===== src/rtl/spectro_pkg.sv =====
// Shared layout constants, FSM state type and linear-index -> {bank, addr} mapping
// for the waterfall RAM; the read-side mapper imports this so both sides agree on layout.
package spectro_pkg;
  localparam int FFT_SIZE       = 256;
  localparam int DATA_WIDTH     = 4;
  localparam int NO_FFTS        = 50;
  localparam int NO_BANKS       = 2;
  localparam int RAM_ADDR_WIDTH = 12;

  localparam int BINS      = FFT_SIZE / 2;
  localparam int BIN_W     = $clog2(BINS);
  localparam int SAMPLE_W  = $clog2(FFT_SIZE);
  localparam int IDX_WIDTH = $clog2(NO_FFTS);
  localparam int LIN_W     = $clog2(NO_BANKS * (2 ** RAM_ADDR_WIDTH));
  localparam int CLEAR_LEN = NO_FFTS * BINS;

  typedef enum logic [2:0] {CLEAR, IDLE, CAPTURE, DISCARD, COMMIT} state_t;

  typedef struct packed {
    logic [NO_BANKS-1:0]       bank;
    logic [RAM_ADDR_WIDTH-1:0] addr;
  } ram_loc_t;

  // Banks are stacked: the bits above the per-bank address select the bank.
  function automatic ram_loc_t lin_to_ram(input logic [LIN_W-1:0] lin);
    ram_loc_t loc;
    loc.addr = lin[RAM_ADDR_WIDTH-1:0];
    for (int b = 0; b < NO_BANKS; b++) begin
      loc.bank[b] = (int'(lin >> RAM_ADDR_WIDTH) == b);
    end
    return loc;
  endfunction
endpackage


===== src/rtl/spectro_addr_map.sv =====
// Registers a write request: linear RAM index -> one-hot bank + per-bank address,
// giving the one-cycle write latency seen on the RAM port.
module spectro_addr_map
  import spectro_pkg::*;
(
  input  logic                      clk,
  input  logic                      reset_n,
  input  logic                      req,
  input  logic [LIN_W-1:0]          lin,
  input  logic [DATA_WIDTH-1:0]     data,
  output logic                      wr_en,
  output logic [NO_BANKS-1:0]       wr_bank,
  output logic [RAM_ADDR_WIDTH-1:0] wr_addr,
  output logic [DATA_WIDTH-1:0]     wr_data
);
  ram_loc_t loc;

  assign loc = lin_to_ram(lin);

  always_ff @(posedge clk or negedge reset_n) begin
    if (!reset_n) begin
      wr_en   <= 1'b0;
      wr_bank <= '0;
      wr_addr <= '0;
      wr_data <= '0;
    end else begin
      wr_en <= req;
      if (req) begin
        wr_bank <= loc.bank;
        wr_addr <= loc.addr;
        wr_data <= data;
      end
    end
  end
endmodule


===== src/rtl/spectrogram_write_ctrl.sv =====
// Waterfall RAM write scheduler: post-reset clear sweep, frame capture into the current row,
// row commit. Define SPECTRO_DROP_CNT_EN to add the drop_cnt output.
module spectrogram_write_ctrl
  import spectro_pkg::*;
(
  input  logic                      clk,
  input  logic                      reset_n,
  input  logic                      freeze,
  input  logic                      s_valid,
  output logic                      s_ready,
  input  logic [DATA_WIDTH-1:0]     s_data,
  input  logic                      s_last,
  output logic                      wr_en,
  output logic [NO_BANKS-1:0]       wr_bank,
  output logic [RAM_ADDR_WIDTH-1:0] wr_addr,
  output logic [DATA_WIDTH-1:0]     wr_data,
  output logic [IDX_WIDTH-1:0]      oldest_fft_idx,
  output logic                      frame_err,
  output logic                      clear_done
`ifdef SPECTRO_DROP_CNT_EN
  ,
  output logic [15:0]               drop_cnt
`endif
);
  if (NO_FFTS * BINS > NO_BANKS * (2 ** RAM_ADDR_WIDTH)) begin : g_size_check
    $error("waterfall ring does not fit in the RAM banks");
  end

  state_t              state;
  logic [SAMPLE_W-1:0] sample_cnt;
  logic [LIN_W-1:0]    clear_idx;

  logic                  hs, capturing, is_final, frame_end, short_end, long_end, wr_req;
  logic [SAMPLE_W-1:0]   cur;
  logic [LIN_W-1:0]      wr_lin;
  logic [DATA_WIDTH-1:0] wr_val;

  // A sample transfers on a rising edge where s_valid and s_ready are both high; s_ready is
  // registered and depends only on state, never on s_valid.
  always_comb begin
    hs        = s_valid & s_ready;
    cur       = (state == IDLE) ? '0 : sample_cnt;
    capturing = (state == IDLE) ? !freeze : (state == CAPTURE);
    is_final  = (cur == SAMPLE_W'(FFT_SIZE - 1));
    frame_end = hs & (s_last | is_final);
    short_end = s_last & !is_final;
    long_end  = is_final & !s_last;
    wr_req    = 1'b0;
    wr_lin    = '0;
    wr_val    = '0;
    if (state == CLEAR) begin
      wr_req = 1'b1;
      wr_lin = clear_idx;
    end else if (hs && capturing && !cur[SAMPLE_W-1]) begin
      // Only the lower half (positive-frequency bins) is stored.
      wr_req = 1'b1;
      wr_lin = (LIN_W'(oldest_fft_idx) << BIN_W) + LIN_W'(cur[BIN_W-1:0]);
      wr_val = s_data;
    end
  end

  always_ff @(posedge clk or negedge reset_n) begin
    if (!reset_n) begin
      state          <= CLEAR;
      s_ready        <= 1'b0;
      oldest_fft_idx <= '0;
      frame_err      <= 1'b0;
      clear_done     <= 1'b0;
      sample_cnt     <= '0;
      clear_idx      <= '0;
`ifdef SPECTRO_DROP_CNT_EN
      drop_cnt       <= '0;
`endif
    end else begin
      frame_err <= 1'b0;
      case (state)
        CLEAR: begin
          if (clear_idx == LIN_W'(CLEAR_LEN - 1)) begin
            state      <= IDLE;
            clear_done <= 1'b1;
            s_ready    <= 1'b1;
          end else begin
            clear_idx <= clear_idx + LIN_W'(1);
          end
        end
        IDLE, CAPTURE, DISCARD: begin
          if (hs) begin
            if (frame_end) begin
              sample_cnt <= '0;
              frame_err  <= short_end | long_end;
              // An overlong frame still fills its row, so it is committed; a short one is not.
              if (capturing && !short_end) begin
                state   <= COMMIT;
                s_ready <= 1'b0;
              end else begin
                state <= IDLE;
              end
`ifdef SPECTRO_DROP_CNT_EN
              if ((!capturing || short_end || long_end) && drop_cnt != 16'hFFFF)
                drop_cnt <= drop_cnt + 16'd1;
`endif
            end else begin
              sample_cnt <= cur + SAMPLE_W'(1);
              state      <= capturing ? CAPTURE : DISCARD;
            end
          end
        end
        COMMIT: begin
          oldest_fft_idx <= (oldest_fft_idx == IDX_WIDTH'(NO_FFTS - 1)) ? '0
                                                                         : oldest_fft_idx + IDX_WIDTH'(1);
          state          <= IDLE;
          s_ready        <= 1'b1;
        end
        default: state <= CLEAR;
      endcase
    end
  end

  spectro_addr_map u_addr_map (
    .clk     (clk),
    .reset_n (reset_n),
    .req     (wr_req),
    .lin     (wr_lin),
    .data    (wr_val),
    .wr_en   (wr_en),
    .wr_bank (wr_bank),
    .wr_addr (wr_addr),
    .wr_data (wr_data)
  );
endmodule


===== config.mk =====
export PLATFORM = ihp-sg13g2
export DESIGN_NAME = spectrogram_write_ctrl
export DESIGN_NICKNAME = d
export VERILOG_FILES = /design/src/rtl/spectro_pkg.sv /design/src/rtl/spectro_addr_map.sv /design/src/rtl/spectrogram_write_ctrl.sv
export SDC_FILE = /design/constraint.sdc
export NUM_CORES = 1
export LEC_CHECK = 0
export BUFFER_PORTS_ARGS = -buffer_cell sg13g2_buf_1
export CAP_MARGIN = 20
export CORE_UTILIZATION = 41
export CTS_BUF_LIST = sg13g2_buf_16
export DETAILED_ROUTE_END_ITERATION = 6
export PLACE_DENSITY_LB_ADDON = 0.2
export SLEW_MARGIN = 40
export SYNTH_ARGS = -nofsm -noshare
export SYNTH_HDL_FRONTEND = slang
export SYNTH_HIERARCHICAL = 1
export SYNTH_SLANG_ARGS = --single-unit

===== constraint.sdc =====
create_clock -name clk -period 1.5 [get_ports clk]
set_input_delay 0 -clock clk [delete_from_list [all_inputs] [get_ports clk]]
set_output_delay 0 -clock clk [all_outputs]
set_load 0.1 [all_outputs]

# Word-level counts from Yosys, hierarchy flattened
# Cells that the tools add are included.
# totals
reg_bits	52
input_bits	9
output_inout_bits	28
wordCells	74
# op_classes
add_sub_neg	4
eq_ne	11
mux	24
n_bitwise	7
reduce_logical	17
# ops
op	n
$logic_not 32->1	1
$mux 13	2
$mux 8	2
$add 13x1->13 const B	1
$add 13x7->13	1
$eq 13x13->1 const B	1
$mux 3	4
$mux 1	11
$pmux 3 s3	1
$add 8x1->8 const B	1
$eq 8x8->1 const B	1
$mux 4	2
$reduce_and 2->1	4
$add 6x1->6 const B	1
$eq 3x2->1 const B	2
$eq 6x6->1 const B	1
$mux 6	1
$ne 2x2->1 const B	3
$logic_not 1->1	5
$reduce_and 5->1	1
$and 1x1->1	4
$eq 3x1->1 const B	1
$eq 3x3->1 const B	1
$logic_and 1x1->1	3
7 further kinds	8

# Logic depth before layout (Yosys ltp)
# Gate-level depths: netlist of run 1.
# depth
word_depth	11
ltp_mapped	9
mapped_depth_nobuf	7

# By module
# The synthesis of run 1 kept the hierarchy.
# modules_own_cells
mod	instances	cells_each	area_each_um2	seq_area_each_um2
spectrogram_write_ctrl	1	212	3374.3	1616.6
spectro_addr_map	1	40	1368.1	930.8

# Least setup slack after synthesis of run 1
# OpenSTA, ideal clock, no wires.
# synth_timing
path_type	flip-flop to flip-flop
startpoint	reg s_ready
endpoint	reg u_addr_map.wr_addr[0]
setup_time_ns	0.126
arrival_time_ns	1.461
t_required_ns	1.374
setup_slack_ns	-0.087
stages_incl_launch_ff	9
path_buffers	4
period_less_slack_ns	1.587
path_cell_list	dfrbpq_1 > nand3b_1 > buf_1 > a21oi_1 > buf_1 > or2_1 > buf_16 > buf_16 > mux2_1
# synth_between
elab_chain_len	5
elab_cells_between_ends	7
cone_classes	mux (4); bitwise (1); reduce/logical (2)
# synth_rtl
element	line	source
from (decl)	spectrogram_write_ctrl.sv:10	output logic s_ready,
from (signal assigned)	spectrogram_write_ctrl.sv:65	s_ready <= 1'b0;
from (signal assigned)	spectrogram_write_ctrl.sv:81	s_ready <= 1'b1;
from (signal assigned)	spectrogram_write_ctrl.sv:94	s_ready <= 1'b0;
$and 1x1->1	spectrogram_write_ctrl.sv:41	hs = s_valid & s_ready;
$logic_and 1x1->1 (2 in a row)	spectrogram_write_ctrl.sv:54	end else if (hs && capturing && !cur[SAMPLE_W-1]) begin
$mux 1	spectrogram_write_ctrl.sv:54	
$mux 1	spectrogram_write_ctrl.sv:51	if (state == CLEAR) begin
named net wr_req	spectrogram_write_ctrl.sv:33	logic hs, capturing, is_final, frame_end, short_end, long_end, wr_req;
to (signal assigned)	spectro_addr_map.sv:30	wr_addr <= loc.addr;
to (decl)	spectro_addr_map.sv:13	output logic [RAM_ADDR_WIDTH-1:0] wr_addr,
# The timed path passes the listed nets, and every way through them passes these cells.
# A chain may end at the register's enable or synchronous reset.

# Worst setup path in the final report of run 1
# layout_timing
startpoint	reg state[1]
endpoint	reg u_addr_map.wr_bank[0]
# layout_between
elab_chain_len	7
elab_cells_between_ends	14
cone_classes	add/sub (1); eq/ne (2); mux (6); reduce/logical (5)
# layout_rtl
element	line	source
from (decl)	spectrogram_write_ctrl.sv:29	state_t state;
from (signal assigned)	spectrogram_write_ctrl.sv:104	state <= capturing ? CAPTURE : DISCARD;
branches (longest 5 deep; another with $add 13x7->13)	-	
$mux 13 *	spectrogram_write_ctrl.sv:51	
named net wr_lin[12]	spectrogram_write_ctrl.sv:35	logic [LIN_W-1:0] wr_lin;
$logic_not 32->1 *	spectro_pkg.sv:29	loc.bank[b] = (int'(lin >> RAM_ADDR_WIDTH) == b);
to (signal assigned)	spectro_addr_map.sv:29	wr_bank <= loc.bank;
to (decl)	spectro_addr_map.sv:12	output logic [NO_BANKS-1:0] wr_bank,
# Mark *: on every way through the listed nets, which the timed path passes.

==> results.md, run 1 <==
- Die Wd: 143 um
- Sequential cell area: 2550 um2
- Critical path fanouts, max: 7
- Antenna violation net count after detailed routing: 0
- Final GP Congestion: 0.465
- Seq/Total Area, Yosys: 0.537
- Syn Nets: 261
- Post_cts resized: 0
- Area after DPL: approximately 5000 um2
- PwrDens: a little under 900 nW/um2
- Clk root buf: buf_16
- Slew headroom: 0.824
- Core area: ~11000 um2
- HPWL Detailed: 5.86 mm
- WL Metal4: between 60 and 70 um
- Clk_skew: 2.64 ps
- # diodes: 0
- WP data arrival: 1340 ps
- Pin count of the biggest net entering global routing: 9
- Vias per inst: 6.22
- Port Buf Inserts: 36
- Worst hold path class: input pin to asynchronous set/reset pin
- Grt Metal2 use: 0.139
- Fill cells: about 640
- Max Cap Viol: 0
- Metal3 wire len: 3.56 mm
- Syn-to-layout area delta: 14.5%
- Hold buffers post-CTS: 0
- YS warnings: 4
- DRC violations left: 0
- Grt Metal4 use: 0
- Startpoint type of the worst setup path: register
- Metal2 WL: 4.14 mm
- Final period utilization: 0.865
- Most numerous cell in the Yosys netlist: dfrbpq_1
- Initial antenna violation count: 0
- Final Cell Area: approximately 5400 um2
- Synth top area share: 0.537
- Crit path required time: 1550 ps
- Total number of vias: 1960
- Wire per inst: 24.7 um
- DR iter-0 viols: 76
- Vias in the first global route: 2003
- Synthesized area: 4740 um2
- # nets final: 319
- Crit path kind: register to register
- Wire length reported by the detailed router: 7.77 mm
- Die area: 20300 um2
- Final hold violation count: 0
- Reg2Reg Setup Slack: 200 ps
- Unrepaired setup endpoints after global routing: false
- Post-CTS Setup Inserts: 0
- GR Overflow Total: 0
- Cell taking the most area after synthesis: dfrbpq_1
- Achievable Freq: 0.771 GHz
- Synth Area per Inst: between 15 and 20 um2
- First-pass GRT wire length: 12.8 mm
- DRT Pass-1 Iters: 4
- # rows: 28
- Setup crit end kind: register
- Metal3 usage: 0.0909
- Proportion of layout cells with a drive suffix above 1: 0.0889
- Max-slew violation count: 0
- CTS sink count: between 50 and 60
- Peak supply drop: 10.4 mV
- Post-Syn Instances: 252
- Status: finished clean
- Final setup TNS: 0 ps
- Slew of the pin with the lowest slew margin: 442 ps
- Register clock-pin slew on the reported worst setup and hold paths: 20 ps
- Final setup vio count: 0
- Multi-input logic area: 1880 um2
- Max-fanout violation count: 0
- Most used DFF post-synth: dfrbpq_1
- Boundary pin count: 37
- Starting Density: 0.419
- Tap cells: 0
- Maximum buffer depth of the clock tree: 2
- Largest cells by area after synthesis: dfrbpq_1 54%, mux2_1 4.6%, a21oi_1 3.6%
- #FFs+latches synth: 52
- Grt peak-use layer: Metal2
- Die Height: about 140 um
- CTS H-tree lvls: 3
- Number of unique standard cell types used by synthesis: 35
- Synth top cells by count: 52 x dfrbpq_1, 22 x inv_1, 19 x a21oi_1
- TritonCTS buffer count: 9
- Gr usage total: 0.0563
- Clk Latency, worst-skew pair: 160 ps
- Leakage: 402 nW
- Tmin final: 1300 ps
- CTS tree: built
[final timing paths]
check,startpoint,to,depth (start not counted)
min,reset_n,u_addr_map/wr_data[3],1
max reg2reg,state[1],u_addr_map/wr_bank[0],9
max,state[1],u_addr_map/wr_bank[0],9
min reg2reg,clear_done,clear_done,1
min in group clk,s_data[1],u_addr_map/wr_data[1],3
max in group asynchronous,reset_n,sample_cnt[7],3
[per-layer routing]
layer	part of all wire	vias up
Metal1	-	1039
Metal2	0.53	907
Metal3	0.46	14
Metal4	0.0082	0
Metal5	0	-
[kinds of logic (layout without fill, tap and decap cells)]
family                    after synthesis  in the layout  share of synthesized area
AOI/OAI and AO/OA                      51             51                      0.108
xor gates and xnor gates               13             13                     0.0398
buffers and inverters                  33             96                     0.0673
DFF                                    52             52                      0.537
muxes                                  20             20                     0.0796
and+or+nand+nor                        83             83                      0.168
[area by class of cell]
| class | count | share of cell area |
|---|---|---|
| flip-flops and latches | 52 | 0.469 |
| multi-input cells | 167 | 0.345 |
| repair buffers | 58 | 0.0812 |
| clock buffers | 9 | 0.0752 |
| inverters | 22 | 0.0220 |
| clock inverters | 7 | 0.00701 |
[metrics by stage]
stage,utilization,setup WS (ps),power [mW],hold WS [ps],cells
CTS,0.480,198,4.87,72.1,315
detailed placement,0.440,202,3.55,243,299
finish,0.480,202,4.84,84.1,315
global route,0.480,41.4,5.04,82.0,315
global placement,0.440,237,3.54,248,299
floorplan,-,86.3,3.40,97.0,252
[critical path, cell delays in order, from the launching register on]
cell      delay, ps
dfrbpq_1        220
inv_1            90
nand3b_1        120
a21oi_1         120
buf_1           190
buf_1           160
a22oi_1          80
inv_1            60
inv_1            30
mux2_1          100
[power breakdown]
part           switching [mW]  internal, mW
Combinational           0.748         0.406
Clock                   0.426         0.886
Sequential              0.147          2.23
Total                    1.32          3.52
[layout by cell type, fill, tap and decap left out]
master,count
nand2_1,13
a21oi_1,19
nand3b_1,2
dfrbpq_2,1
xnor2_1,10
and2_1,10
a22oi_1,14
a21oi_2,1
buf_16,9
nor3_2,1
a221oi_1,1
nor2_2,1
nand2b_1,3
or3_1,3
o21ai_1,12
buf_8,1
buf_1,55
nand4_1,6
buf_2,2
nor3_1,4
and3_1,2
nor4_1,1
nor2b_2,2
mux2_2,8
mux2_1,12
inv_1,29
nand3_1,13
or2_1,3
a21o_1,4
nor2_1,13
and4_1,2
xor2_1,3
nor2b_1,2
dfrbpq_1,51
nor4_2,2
[sequential cells by signal, indices dropped and copies added (netlist names)]
register            cells
u_addr_map/wr_bank      2
u_addr_map/wr_addr     12
s_ready                 1
clear_idx              13
u_addr_map/wr_data      4
state                   3
oldest_fft_idx          6
sample_cnt              8
u_addr_map/wr_en        1
clear_done              1
frame_err               1
(Power assumes the default switching activity.)
==> run 2: changes to the inputs <==
CORE_ASPECT_RATIO = 1.1   (was unset)
==> run 2 against run 1 <==
- final area down 0.57%
- register-to-register slack about the same
- clock skew up 1.7 ps
- sequential share of layout area up 0.27 points
- sequential power about the same
- worst setup slack worse by 14 ps
- clock power about the same
- die area about the same
- combinational power about the same
- hold slack better by 29 ps
- via count down 1.6%
- critical path type unchanged
- critical endpoint is now frame_err
- largest cell class unchanged
==> results.md, run 2 (synthesis results as in run 1) <==
- Max Cap Viol: 0 (unchanged)
- Pin count of the biggest net entering global routing: 9 (unchanged)
- CTS sink count: 52 (unchanged)
- Final setup TNS: 0 ps (unchanged)
- Critical path fanouts, max: 7 (unchanged)
- Max-fanout violation count: 0 (unchanged)
- DRC violations left: 0 (unchanged)
- Area after DPL: 4970 um2 (-0.29%)
- Largest registers: clear_idx x13, u_addr_map/wr_addr x12, sample_cnt x8
- Commonest non-fill, non-tap cells in the layout: 53 x buf_1, 51 x dfrbpq_1, 26 x inv_1
- Final GP Congestion: 0.483 (+3.9%)
- Final setup vio count: 0 (unchanged)
- PwrDens: 888 nW/um2 (-0.26%)
- Boundary pin count: 37 (unchanged)
- Setup crit end kind: register
- Clk_skew: 4.35 ps (+1.71 ps)
- Reg2Reg Setup Slack: 190 ps (about the same)
- Vias per inst: 6.20 (-0.32%)
- Hold buffers post-CTS: 0 (unchanged)
- Final Cell Area: 5400 um2 (-0.57%)
- WL Metal4: 97 um (+52%)
- TritonCTS buffer count: 9 (unchanged)
- Clk Latency, worst-skew pair: 160 ps (about the same)
- Total number of vias: 1929 (-1.6%)
- Placed insts: 298 (-0.33%)
- Die Height: 148 um (+3.7%)
- WP data arrival: 1350 ps (about the same)
- Critical Path, Cell by Cell: buf_1 -> nor2_1 -> a21oi_2 -> nand4_1 -> xor2_1 -> nor2_1
- Crit-path most repeated cell: nor2_1
- CTS H-tree lvls: 3 (unchanged)
- Hold Path Sink: u_addr_map/wr_data[0]
- DRT Pass-1 Iters: 4 (unchanged)
- Unrepaired setup endpoints after global routing: false
- Peak supply drop: 18.5 mV (+79%)
- Largest reg by FF count: clear_idx
- Metal2 WL: 4.30 mm (+3.8%)
- Starting Density: 0.423 (+0.00454)
- Wire length reported by the detailed router: 7.90 mm (+1.7%)
- # rows: 29 (+3.6%)
- Worst hold path class: input pin to register
- Tmin final: 1310 ps (+14.4 ps)
- CP max stage delay: 290 ps (+70 ps)
- Wire per inst: 25.4 um (+3.0%)
- Post_cts resized: 0 (unchanged)
- Achievable Freq: 0.762 GHz (-1.1%)
- Worst reg2reg path depth: 6 (-3)
- Register clock-pin slew on the reported worst setup and hold paths: 20 ps (about the same)
- Core area: 11200 um2 (-1.1%)
- GR Overflow Total: 0 (unchanged)
- Tap cells: 0 (unchanged)
- Post-Layout Cell Count: 311 (-1.3%)
- Reg2reg start: state[2]
- Hold Crit Depth: 3
- Metal3 wire len: 3.50 mm (-1.6%)
- Port Buf Inserts: 36 (unchanged)
- Crit path kind: register to register
- Gr usage total: 0.0558 (-0.000440)
- Die Wd: 138 um (-3.5%)
- Max-slew violation count: 0 (unchanged)
- Initial antenna violation count: 0 (unchanged)
- Post-CTS Setup Inserts: 0 (unchanged)
- Status: finished clean
- Syn-to-layout area delta: 13.9%
- Proportion of layout cells with a drive suffix above 1: 0.0932 (+0.00436)
- # nets final: 318 (-0.31%)
- First-pass GRT wire length: 12.7 mm (-0.45%)
- Slew headroom: 0.831 (+0.00743)
- Maximum buffer depth of the clock tree: 2 (unchanged)
- Final hold violation count: 0 (unchanged)
- Die area: 20300 um2 (about the same)
- Vias in the first global route: 2008 (+0.25%)
- DR iter-0 viols: 105 (+38%)
- Pre-CTS setup slack: 196 ps (-5.49 ps)
- CTS tree: built
- Antenna violation net count after detailed routing: 0 (unchanged)
- Slowest-stage cell, CP: nand4_1
- Leakage: 390 nW (-3.0%)
- Commonest non-fill, non-tap cell in the layout: buf_1
- Hold Startpoint: s_data[0]
- Startpoint type of the worst setup path: register
- HPWL Detailed: 5.95 mm (+1.5%)
- Crit path required time: 1540 ps (about the same)
- Final worst setup slack: 188 ps (-14.4 ps)
- Crit path launch: state[2]
- # diodes: 0 (unchanged)
- Slew of the pin with the lowest slew margin: 423 ps (-18.6 ps)
- Clk root buf: buf_16
- Flip-flop count of the largest register after layout: 13 (unchanged)
- Critical R2R Capture: frame_err
- Worst hold slack: 113 ps (+29.3 ps)
- Final period utilization: 0.875 (+0.00963)
## run 2: cell count changes in the layout (fill, tap and decap cells not counted)
cell   previous run  this run
buf_2             2         3
inv_1            29        26
buf_1            55        53
buf_4             0         1
buf_8             1         0
## run 2: layout make-up
class | count | area [um2]
inverter | 22 | 120
sequential | 52 | 2550
clock buffer | 9 | 408
timing repair buffer | 57 | 426
multi-input combinational | 167 | 1880
fill | 663 | 5810
clock inverter | 4 | 21.8
## run 2: metal layers
layer | global-route usage | up-vias | share of wire
Metal5 | 0 | - | 0
Metal4 | 0 | 0 | 0.012
Metal3 | 0.0870 | 16 | 0.44
Metal2 | 0.144 | 882 | 0.54
Metal1 | - | 1031 | -
## run 2: worst max-delay path by stage
stage                                 end  slack [ps]  cells after the start
global placement                frame_err         180                      6
finish                          frame_err         190                      6
detailed placement              frame_err         200                      6
floorplan           u_addr_map/wr_addr[0]          90                      8
global route                    frame_err          70                      6
CTS                             frame_err         180                      6
## run 2: metrics by stage
step           total power, mW  utilization
5_1_grt                   5.00        0.482
2_1_floorplan             3.40            -
3_5_place_dp              3.53        0.444
4_1_cts                   4.83        0.482
6_report                  4.80        0.482
3_3_place_gp              3.54        0.444
## run 2: critical path: cells and delay by family, from the launching register on
family / cells / cell delay, ps
AOI/OAI and AO/OA: 1 / 150
xor gates and xnor gates: 1 / 160
buffers and inverters: 1 / 150
DFF: 1 / 270
and+or+nand+nor: 3 / 450
## run 2: power breakdown
part | internal, mW | switching [mW]
Sequential | 2.23 | 0.149
Combinational | 0.386 | 0.750
Clock | 0.880 | 0.408
